**config.mk**
```make
export PLATFORM = asap7
export DESIGN_NAME = fifo_read_port
export DESIGN_NICKNAME = d
export VERILOG_FILES = /design/src/rtl/fifo_defs.sv /design/src/rtl/fifo_read_port.sv
export SDC_FILE = /design/constraint.sdc
export NUM_CORES = 1
export LEC_CHECK = 0
export ABC_AREA = 1
export BUFFER_PORTS_ARGS = -buffer_cell BUFx2_ASAP7_75t_R
export CAP_MARGIN = 20
export CORE_UTILIZATION = 34
export CORNER = BC
export DETAILED_ROUTE_END_ITERATION = 10
export HOLD_SLACK_MARGIN = 5.0
export MAX_ROUTING_LAYER = M5
export SETUP_SLACK_MARGIN = 30.0
export SLEW_MARGIN = 20
export SYNTH_ARGS = -nofsm -noshare
export SYNTH_HDL_FRONTEND = slang
export SYNTH_SLANG_ARGS = --single-unit
```
**constraint.sdc**
```tcl
# times in ps, capacitances in fF
create_clock -name clk -period 630 [get_ports clk]
set_input_delay 157.5 -clock clk [delete_from_list [all_inputs] [get_ports clk]]
set_output_delay 157.5 -clock clk [all_outputs]
set_load 2 [all_outputs]
```
**src/rtl/fifo_defs.sv**
```systemverilog
// Shared FIFO definitions: default widths and the output-stage state encoding.
// The write-side controller uses the same header.
package fifo_defs;

    localparam int FIFO_DATA_WIDTH = 8;
    localparam int FIFO_ADDR_WIDTH = 8;
    localparam int PTR_W           = FIFO_ADDR_WIDTH + 1;

    typedef enum logic {
        IDLE = 1'b0,
        HOLD = 1'b1
    } ostate_t;

endpackage

```
**src/rtl/fifo_read_port.sv**
```systemverilog
// FIFO read-side controller: owns rd_ptr, drives RAM port 0 (combinational read)
// and presents the head word from a one-entry output register on a valid/ready stream.
module fifo_read_port
    import fifo_defs::*;
#(
    parameter int DATA_WIDTH = FIFO_DATA_WIDTH,
    parameter int ADDR_WIDTH = FIFO_ADDR_WIDTH
) (
    input  logic                  clk,
    input  logic                  reset,
    input  logic [ADDR_WIDTH:0]   wr_ptr,
    input  logic [DATA_WIDTH-1:0] ram_data,
    input  logic                  out_ready,
    input  logic                  flush,
    output logic [ADDR_WIDTH-1:0] ram_addr,
    output logic [ADDR_WIDTH:0]   rd_ptr,
    output logic [DATA_WIDTH-1:0] out_data,
    output logic                  out_valid,
    output logic                  empty,
    output logic [ADDR_WIDTH:0]   level
);

    ostate_t state, state_next;
    logic    load;

    // Pointers carry a wrap bit, so equality means empty and the difference
    // reaches 2**ADDR_WIDTH when the RAM is full.
    assign empty    = (rd_ptr == wr_ptr);
    assign level    = wr_ptr - rd_ptr;
    assign ram_addr = rd_ptr[ADDR_WIDTH-1:0];
    assign load     = !empty && (!out_valid || out_ready);

    always_ff @(posedge clk) begin
        if (reset)
            state <= IDLE;
        else
            state <= state_next;
    end

    always_comb begin
        state_next = state;
        if (flush)
            state_next = IDLE;
        else if (load)
            state_next = HOLD;
        else if (state == HOLD && out_ready)
            state_next = IDLE;
    end

    always_comb begin
        out_valid = (state == HOLD);
    end

    // Flush resyncs to the pre-edge wr_ptr, so a word written on the same edge survives.
    always_ff @(posedge clk) begin
        if (reset) begin
            rd_ptr   <= '0;
            out_data <= '0;
        end else if (flush) begin
            rd_ptr   <= wr_ptr;
        end else if (load) begin
            rd_ptr   <= rd_ptr + 1'b1;
            out_data <= ram_data;
        end
    end

endmodule

```
==> results.py, run 1 <==
metrics = {
    "outcome": {
        "status": "finished, final reports clean",
    },
    "synth": {
        "syn_area_um2": 25.7,
        "synthCells": 221,
        "ys_top_cells_by_count": "NAND2x1, INVx1, AOI21x1, DFFHQNx1, XOR2x2",
        "synth.most_common_cell": "NAND2x1",
        "syn_avg_cell_area_um2": 0.116,
        "ys_async_sr_fraction_pct": 0,
        "synth_top_area_share_pct": 20.4,
        "ys_seq_area_share_pct": 20.4,
        "synthFlopType": "DFFHQNx1",
        "synth_nets": 243,
        "ys_ff_latch": 18,
        "synthDistinctLibCells": 26,
        "synthTopCellsByArea": "DFFHQNx1, NAND2x1, XOR2x2",
        "yosysTopAreaCell": "DFFHQNx1",
        "yosysWarningCount": 1,
    },
    "sta": {
        "clock_skew_ps": 2.05,
        "timing.fmax_mhz": 2070,
        "drv_slew": 0,
        "max-slew-margin-rel_pct": 72.4,
        "fin_setup_tns_ps": 0,
        "period_needed_ps": 483,
        "worst_pin_slew_ps": 88.2,
        "fin_ws_ps": 147,
        "rsz0062_at_grt": "no",
        "post-route-period-util_pct": 76.7,
        "final_hold_viol_count": 0,
        "setup_violations": 0,
    },
    "worst_setup_path": {
        "critPathLaunchType": "primary input",
        "critical_path_class": "in2out",
        "rr_endpoint": "rd_ptr[8]",
        "reg2regPathDepth": 8,
        "crit_path_end_kind": "output port",
        "r2r_slack_ps": 390,
        "r2r-start": "rd_ptr[6]",
        "worst-path-max-fanout": 4,
        "crit_required_ps": 473,
        "worstPathArrival_ps": 326,
    },
    "clock_tree": {
        "clockBufferDepth": 2,
        "cts_tree": "done",
        "clkLatencyLatePin_ps": 33,
        "cts_buffers": 3,
        "cts_setup_buffers": 0,
        "clk_pin_slew_worst_paths_ps": 23,
        "root_buffer": "BUFx2",
        "htree_levels": 1,
        "cts_resized": 0,
        "cts_sinks": 18,
        "cts_hold_buffers": 0,
    },
    "pwr": {
        "pwr_density_cell_mw_per_mm2": 4530,
        "power_mw": 0.137,
        "vdd_drop_max_mv": 0.925,
        "p_leak_nw": 18.9,
    },
    "floorplanning": {
        "die_width_um": 10.7,
        "io_pins": 57,
        "die_h_um": 10.7,
        "initial_core_util_pct": 35.5,
        "rows": 31,
        "dieArea_um2": 114,
        "coreArea_um2": 72.3,
    },
    "drt": {
        "drt_iter0_drc": 15,
        "viasPerCell": 5.44,
        "wl_per_cell_um": 1.47,
        "drtPass1Iterations": 2,
        "wl_um": 479,
        "ant_nets": 0,
        "remaining_drc_errors": 0,
        "num_vias": 1772,
    },
    "place": {
        "dpl.hpwl_um": 403,
        "pre_cts_slack_ps": 147,
        "dp_cells": 322,
        "portBuffers": 56,
        "place_congestion": 0.574,
    },
    "final_layout": {
        "syn_to_final_growth_pct": 18.0,
        "fillers": 405,
        "fin_util_pct": 41.9,
        "drive_gt1_share_pct": 40.2,
        "diodes": 0,
        "final_nets": 287,
        "final_cells": 326,
        "multiInputGateArea_um2": 17.3,
        "regArea_um2": 5.25,
    },
    "hold_path": {
        "min_path_type": "reg2reg",
        "hold_depth": 3,
        "hp-start": "out_data[0]",
        "hold_end": "out_data[0]",
    },
    "global_routing": {
        "track_usage_pct": 6.94,
        "grt_max_degree": 23,
        "overflow": 0,
        "grt_pass1_wl_um": 783,
        "grt_pass1_vias": 1769,
    },
    "job": {
        "drv_cap": 0,
    },
}
-- through the flow --
step / hold WS (ps) / cell area (um2)
2_1_floorplan: 48.1 / 25.7
5_1_grt: 46.6 / 30.3
3_5_place_dp: 43.8 / 30.0
6_report: 44.4 / 30.3
3_3_place_gp: 43.1 / 30.0
4_1_cts: 44.8 / 30.3
-- worst max-delay path: stages --
cell and delay [ps]:
BUFx2 15, OR2x2 19, INVx1 10, FAx1 20
NAND2x1 16, INVx1 8, OAI21x1 11, INVx1 8
AOI21x1 13, OAI21x1 9, XOR2x2 24, BUFx2 15
-- report_power, final --
part / switching [mW] / internal, mW / total [mW]
Clock: 0.0140 / 0.0103 / 0.0242
Combinational: 0.0328 / 0.0307 / 0.0636
Sequential: 0.00348 / 0.0458 / 0.0493
-- registers in the layout, summed over array words and instances (netlist names) --
signal	flops
out_valid	1
rd_ptr	9
out_data	8
-- layout make-up --
| type | count | share of cell area (%) |
|---|---|---|
| clock buffer | 4 | 1.11 |
| inverter | 34 | 5.10 |
| multi-input combinational | 152 | 57.0 |
| sequential | 18 | 17.3 |
| tap | 62 | 5.97 |
| timing repair buffer | 56 | 13.5 |
-- per-layer routing --
metal	routed length, um	GRT usage (%)
M2	207	12.2
M3	206	9.65
M4	38	2.09
M5	27	2.21
M6	0	-
M7	0	-
-- kinds of logic after synthesis --
logic type | share of synthesized area (%)
compound gates | 22.3
xor+xnor | 15.7
fa+ha+maj | 1.82
buf+inv | 12.3
flops | 20.4
simple gates | 27.4
-- how the worst max path moves through the flow --
| stage | from | end | slack, ps | depth (start not counted) |
|---|---|---|---|---|
| after detailed placement | wr_ptr[0] | level[8] | 147 | 12 |
| after CTS | wr_ptr[0] | level[8] | 146 | 12 |
| final | wr_ptr[0] | level[8] | 147 | 12 |
| after global placement | wr_ptr[0] | level[8] | 148 | 12 |
| after floorplan | wr_ptr[0] | level[8] | 184 | 10 |
| after global routing | wr_ptr[0] | level[8] | 139 | 12 |
-- layout by cell type, fill, tap and decap left out --
master / netlist / final
AND2x2: 10 / 10
AND3x1: 2 / 2
AO21x1: 9 / 9
AOI21x1: 22 / 22
AOI22x1: 1 / 1
BUFx2: 12 / 59
BUFx4f: 0 / 1
DFFHQNx1: 18 / 18
FAx1: 1 / 1
INVx1: 33 / 33
INVx5: 1 / 1
MAJx2: 2 / 2
NAND2x1: 42 / 42
NAND2x2: 2 / 2
NAND3x1: 3 / 3
NOR2x1: 7 / 7
NOR2x2: 3 / 3
NOR3x1: 2 / 2
OA211x2: 1 / 1
OA21x2: 1 / 1
OA22x2: 1 / 1
OAI21x1: 16 / 16
OR2x2: 2 / 2
XNOR2x2: 5 / 5
XOR2x1: 2 / 2
XOR2x2: 18 / 18
(Power assumes the default switching activity.)
==> run 2, diff against run 1 <==
--- a/config.mk
+++ b/config.mk
@@ -5,7 +5,7 @@
 export SDC_FILE = /design/constraint.sdc
 export NUM_CORES = 1
 export LEC_CHECK = 0
-export ABC_AREA = 1
+export ABC_AREA = 0
 export BUFFER_PORTS_ARGS = -buffer_cell BUFx2_ASAP7_75t_R
 export CAP_MARGIN = 20
 export CORE_UTILIZATION = 34
==> constraint.sdc (replaced) <==
# times in ps, capacitances in fF
create_clock -name clk -period 475 [get_ports clk]
set_input_delay 118.75 -clock clk [delete_from_list [all_inputs] [get_ports clk]]
set_output_delay 118.75 -clock clk [all_outputs]
set_load 2 [all_outputs]
==> run 2 against run 1 <==
Count of clock-buffer cells in the layout did not move. Critical path depth is 3 lower. Utilization is 0.30 points lower. Total power is 32% higher. Combinational power increased by 26%. Final area decreased by 6.9%. Worst hold slack improved by 7.9 ps. Largest cell class unchanged. Sequential share of layout area up 1.3 points.
==> results.py, run 2 <==
metrics = {
    "synth": {
        "synth_top_area_share_pct": 21.8,
        "synth_nets": 212,
        "yosysTopAreaCell": "DFFHQNx1",
        "ys_ff_latch": 18,
        "syn_avg_cell_area_um2": 0.127,
        "yosysWarningCount": 1,
        "synthFlopType": "DFFHQNx1",
        "syn_area_um2": 24.1,
        "synthTopCellsByArea": "DFFHQNx1, OA31x2, OA211x2",
        "synthCells": 190,
        "ys_seq_area_share_pct": 21.8,
        "synthDistinctLibCells": 39,
        "synth.most_common_cell": "INVx1",
        "ys_top_cells_by_count": "INVx1, DFFHQNx1, BUFx2, OA211x2",
        "ys_async_sr_fraction_pct": 0,
    },
    "place": {
        "place_congestion": 0.572,
        "portBuffers": 56,
        "dpl.hpwl_um": 394,
        "dp_cells": 284,
        "pre_cts_slack_ps": 67.4,
        "place_area_um2": 27.9,
    },
    "job": {
        "drv_cap": 0,
    },
    "final_layout": {
        "drive_gt1_share_pct": 59.2,
        "layout_commonest_cell": "BUFx2",
        "regArea_um2": 5.25,
        "regMostFlops": "rd_ptr",
        "fillers": 370,
        "diodes": 0,
        "final_cells": 288,
        "most-common-layout-cells": "BUFx2, INVx1, DFFHQNx1, OA211x2",
        "multiInputGateArea_um2": 15.7,
        "fin_util_pct": 41.6,
        "fin_area_um2": 28.2,
        "largest_reg_flops": 9,
        "syn_to_final_growth_pct": 17.1,
        "final_nets": 251,
    },
    "clock_tree": {
        "cts_setup_buffers": 0,
        "cts_sinks": 18,
        "clkLatencyLatePin_ps": 34,
        "clk_pin_slew_worst_paths_ps": 26,
        "root_buffer": "BUFx2",
        "htree_levels": 1,
        "cts_buffers": 3,
        "cts_resized": 0,
        "cts_tree": "done",
        "cts_hold_buffers": 0,
        "clockBufferDepth": 2,
    },
    "worst_setup_path": {
        "worstPathCellList": "BUFx2, NOR2x1, FAx1, MAJx2, AO221x1, OA211x2, AO21x1, AND3x1, BUFx2",
        "worst-path-max-fanout": 4,
        "path_delay_family": "compound AO/OA/AOI/OAI gates",
        "worst_path_max_delay_cell": "OA211x2",
        "critPathLaunchType": "primary input",
        "path_buf_inv": 2,
        "slowest_delay_ps": 31,
        "worstPathArrival_ps": 290,
        "critical_path_class": "in2out",
        "crit_required_ps": 356,
        "crit_path_end_kind": "output port",
        "crit_path_frequent_cell": "BUFx2",
    },
    "global_routing": {
        "track_usage_pct": 7.35,
        "grt_pass1_vias": 1785,
        "overflow": 0,
        "grt_max_degree": 24,
        "grt_pass1_wl_um": 796,
    },
    "floorplanning": {
        "rows": 30,
        "dieArea_um2": 108,
        "coreArea_um2": 67.8,
        "initial_core_util_pct": 35.5,
        "die_width_um": 10.4,
        "die_h_um": 10.4,
        "io_pins": 57,
    },
    "outcome": {
        "status": "finished, final reports clean",
    },
    "drt": {
        "num_vias": 1848,
        "wl_um": 516,
        "drt_iter0_drc": 15,
        "drtPass1Iterations": 2,
        "wl_per_cell_um": 1.79,
        "ant_nets": 0,
        "remaining_drc_errors": 0,
        "viasPerCell": 6.42,
    },
    "sta": {
        "fin_ws_ps": 66.7,
        "setup_violations": 0,
        "max-slew-margin-rel_pct": 62.1,
        "rsz0062_at_grt": "no",
        "post-route-period-util_pct": 86.0,
        "fin_setup_tns_ps": 0,
        "period_needed_ps": 408,
        "final_hold_viol_count": 0,
        "clock_skew_ps": 2.70,
        "drv_slew": 0,
        "worst_pin_slew_ps": 121,
        "timing.fmax_mhz": 2450,
    },
    "pwr": {
        "vdd_drop_max_mv": 1.47,
        "pwr_density_cell_mw_per_mm2": 6420,
        "p_leak_nw": 17.8,
    },
    "hold_path": {
        "min_path_type": "reg2reg",
    },
}
-- run 2: cell types whose count changed after synthesis, moves of 9 or more --
cell / previous run / this run
NAND2x1: 42 / 0
AOI21x1: 22 / 1
OAI21x1: 16 / 3
XOR2x2: 18 / 6
OA211x2: 1 / 12
OA31x2: 0 / 9
-- run 2: area by class of cell --
class,instances,area share (%)
Clock buffer,4,1.19
Timing Repair Buffer,56,14.5
Tap cell,60,6.20
Multi-Input combinational cell,125,55.6
Inverter,25,3.88
Sequential cell,18,18.6
-- run 2: kinds of logic (layout without fill, tap and decap cells) --
| group | Yosys count | count (layout) | synth area share (%) |
|---|---|---|---|
| AND/OR/NAND/NOR | 56 | 56 | 23.8 |
| AO/OA/AOI/OAI | 48 | 48 | 27.4 |
| buffers and inverters | 47 | 85 | 13.1 |
| flip-flops | 18 | 18 | 21.8 |
| XOR/XNOR | 17 | 17 | 11.5 |
| adder cells (fa/ha/maj) | 4 | 4 | 2.48 |
-- run 2: final timing paths --
path | from | end | depth (start not counted) | slack, ps
worst max-delay path | wr_ptr[0] | level[8] | 9 | 67
worst min register to register | out_data[4] | out_data[4] | 2 | 52
worst min-delay path | out_data[4] | out_data[4] | 2 | 52
worst max register to register | rd_ptr[3] | rd_ptr[4] | 5 | 210
-- run 2: through the flow --
| step | hold WS, ps | total power, mW |
|---|---|---|
| CTS | 52.4 | 0.182 |
| global placement | 51.0 | 0.150 |
| finish | 52.4 | 0.181 |
| detailed placement | 51.4 | 0.150 |
| global route | 54.0 | 0.187 |
| floorplan | 55.9 | 0.133 |
-- run 2: power by group --
group          switching, mW  total (mW)  internal [mW]
Clock                 0.0197      0.0334         0.0137
Sequential           0.00644      0.0678         0.0614
Combinational         0.0355      0.0799         0.0444
Total                 0.0617       0.181          0.119
-- run 2: worst reg2reg max path, stage delays in order, from the launching register on --
cell and delay [ps]:
DFFHQNx1 70, XOR2x1 27, AND4x1 30, AO32x1 67, OA31x2 46, OA31x2 20
-- run 2: layer usage --
metal	vias to the layer above	routed length, um	track usage (%)
M2	985	234	13.4
M7	-	0	-
M4	36	26	1.03
M1	732	-	-
M6	0	0	-
M5	0	33	2.92
M3	95	223	10.3
==> run 3, diff against run 2 <==
--- a/config.mk
+++ b/config.mk
@@ -8,11 +8,13 @@
 export ABC_AREA = 0
 export BUFFER_PORTS_ARGS = -buffer_cell BUFx2_ASAP7_75t_R
 export CAP_MARGIN = 20
-export CORE_UTILIZATION = 34
+export CORE_UTILIZATION = 54
 export CORNER = BC
+export CTS_BUF_LIST = BUFx2_ASAP7_75t_R BUFx4_ASAP7_75t_R BUFx8_ASAP7_75t_R
 export DETAILED_ROUTE_END_ITERATION = 10
 export HOLD_SLACK_MARGIN = 5.0
 export MAX_ROUTING_LAYER = M5
+export PLACE_DENSITY = 0.83
 export SETUP_SLACK_MARGIN = 30.0
 export SLEW_MARGIN = 20
 export SYNTH_ARGS = -nofsm -noshare
==> constraint.sdc (replaced) <==
# times in ps, capacitances in fF
create_clock -name clk -period 475 [get_ports clk]
set_input_delay 142.5 -clock clk [delete_from_list [all_inputs] [get_ports clk]]
set_output_delay 142.5 -clock clk [all_outputs]
set_load 2 [all_outputs]
==> run 3 against run 2 <==
Non-clock buffer count up 4. Utilization up 25 points. Count of clock-buffer cells in the layout unchanged. Critical path depth unchanged. Die area down 31%. Global-route usage up 2.6 points. First-iteration DRC count rose to 2.6 times the previous value. Cell count down 2.8%. Clock power up 12%.
==> results.py, run 3 (synthesized netlist as in run 2, its figures left out) <==
metrics = {
    "worst_setup_path": {
        "reg2regPathDepth": 5,
        "crit_required_ps": 333,
        "worst-path-max-fanout": 3,
        "rr_endpoint": "rd_ptr[4]",
        "crit_path_end_kind": "output port",
        "r2r-start": "rd_ptr[3]",
        "critPathLaunchType": "primary input",
        "r2r_slack_ps": 214,
        "critical_path_class": "in2out",
        "worstPathArrival_ps": 299,
    },
    "final_layout": {
        "multiInputGateArea_um2": 15.7,
        "diodes": 0,
        "syn_to_final_growth_pct": 18.8,
        "layout_commonest_cell": "BUFx2",
        "fillers": 232,
        "most-common-layout-cells": "BUFx2, INVx1, DFFHQNx1, OA211x2",
        "largest_reg_flops": 9,
        "final_nets": 255,
        "drive_gt1_share_pct": 60.8,
        "regMostFlops": "rd_ptr",
        "regArea_um2": 5.25,
    },
    "clock_tree": {
        "root_buffer": "BUFx2",
        "clkLatencyLatePin_ps": 34,
        "cts_buffers": 3,
        "htree_levels": 1,
        "cts_tree": "done",
        "clk_pin_slew_worst_paths_ps": 25,
        "clockBufferDepth": 2,
        "cts_sinks": 18,
    },
    "pwr": {
        "pwr_density_cell_mw_per_mm2": 6550,
        "pwr-share-clk_pct": 19.9,
        "combPwrFrac_pct": 43.9,
        "switchingPower_mw": 0.0614,
        "pwr-share-seq_pct": 36.2,
        "vdd_drop_max_mv": 1.51,
        "internal_power_mw": 0.126,
        "swShare_pct": 32.7,
        "p_leak_nw": 18.6,
    },
    "sta": {
        "drv_slew": 0,
        "worst_pin_slew_ps": 120,
        "period_needed_ps": 442,
        "clock_skew_ps": 2.34,
        "timing.fmax_mhz": 2260,
        "setup_violations": 0,
        "final_hold_viol_count": 0,
        "max-slew-margin-rel_pct": 62.5,
        "post-route-period-util_pct": 93.0,
        "fin_hold_ws_ps": 52.3,
        "rsz0062_at_grt": "yes",
        "fin_setup_tns_ps": 0,
    },
    "hold_path": {
        "hold_depth": 2,
        "hold_end": "out_data[3]",
        "min_path_type": "reg2reg",
        "hp-start": "out_data[3]",
    },
    "outcome": {
        "status": "finished, final reports clean",
    },
    "drt": {
        "viasPerCell": 6.83,
        "remaining_drc_errors": 0,
        "ant_nets": 0,
        "drtPass1Iterations": 2,
        "wl_per_cell_um": 1.68,
        "num_vias": 1912,
        "wl_um": 471,
        "drt_iter0_drc": 39,
    },
    "floorplanning": {
        "initial_core_util_pct": 56.0,
        "die_width_um": 8.68,
        "rows": 24,
        "dieArea_um2": 75.3,
        "die_h_um": 8.68,
        "io_pins": 57,
        "coreArea_um2": 43.0,
    },
    "global_routing": {
        "grt_max_degree": 24,
        "overflow": 0,
        "track_usage_pct": 9.91,
        "grt_pass1_wl_um": 765,
        "grt_pass1_vias": 1734,
    },
    "job": {
        "drv_cap": 0,
    },
    "place": {
        "portBuffers": 56,
        "place_congestion": 0.566,
        "dpl.hpwl_um": 357,
    },
}
[run 3: changes by cell type in the layout (fill, tap and decap cells not counted)]
cell | previous run | this run
INVx3 | 0 | 1
NOR2x2 | 1 | 2
BUFx8 | 0 | 1
INVx1 | 25 | 24
NOR2x1 | 6 | 5
BUFx3 | 0 | 5
BUFx2 | 59 | 56
BUFx6f | 0 | 1
BUFx12f | 0 | 1
BUFx4f | 1 | 0
[run 3: repair_timing]
| action | in CTS | in global routing |
|---|---|---|
| resized for setup | 9 | 2 |
| gates cloned | 0 | 0 |
| endpoints found under the setup margin | 2 | 2 |
| hold buffers | 0 | 0 |
| pin swaps | 4 | 4 |
| setup buffers | 2 | 2 |
[run 3: power by group through the flow]
| stage | clock [mW] | sequential, mW | combinational (mW) |
|---|---|---|---|
| global placement | 0 | 0.0698 | 0.0795 |
| detailed placement | 0 | 0.0699 | 0.0798 |
| global route | 0.0384 | 0.0683 | 0.0858 |
| finish | 0.0373 | 0.0679 | 0.0824 |
| CTS | 0.0367 | 0.0678 | 0.0819 |
| floorplan | 0 | 0.0655 | 0.0672 |
[run 3: critical path: stages]
cell and delay, ps:
BUFx12f 10, NOR2x2 7, FAx1 20, MAJx2 26
AO221x1 20, OA211x2 30, AO21x1 18, AND3x1 12
BUFx3 13
[run 3: how the worst max path moves through the flow]
stage	from	end	slack, ps	cells after the start
floorplan	wr_ptr[0]	level[8]	58	7
global placement	wr_ptr[0]	level[8]	21	9
detailed placement	wr_ptr[0]	level[8]	19	9
CTS	wr_ptr[0]	level[8]	26	9
global route	wr_ptr[0]	level[8]	29	9
finish	wr_ptr[0]	level[8]	33	9
[run 3: routing by layer]
layer | track usage [%] | routed length, um
M5 | 3.56 | 27
M2 | 19.2 | 199
M7 | - | 0
M6 | - | 0
M4 | 1.03 | 32
M3 | 13.5 | 212
[run 3: metrics by stage]
stage / power, mW / instance area [um2] / cells / setup WS (ps) / util, %
final: 0.188 / 28.6 / 280 / 33.3 / 66.5
after global routing: 0.193 / 28.6 / 280 / 28.9 / 66.5
after CTS: 0.186 / 28.4 / 278 / 26.0 / 66.0
after detailed placement: 0.150 / 27.5 / 272 / 18.5 / 63.9
after global placement: 0.149 / 27.5 / 272 / 21.0 / 63.9
after floorplan: 0.133 / 24.1 / 190 / 57.6 / -
[run 3: area by class of cell]
| type | instances | share of cell area (%) |
|---|---|---|
| Clock buffer | 4 | 1.38 |
| Multi-Input combinational cell | 125 | 55.0 |
| Sequential cell | 18 | 18.3 |
| Timing Repair Buffer | 60 | 16.5 |
| Tap cell | 48 | 4.89 |
| Inverter | 25 | 3.92 |
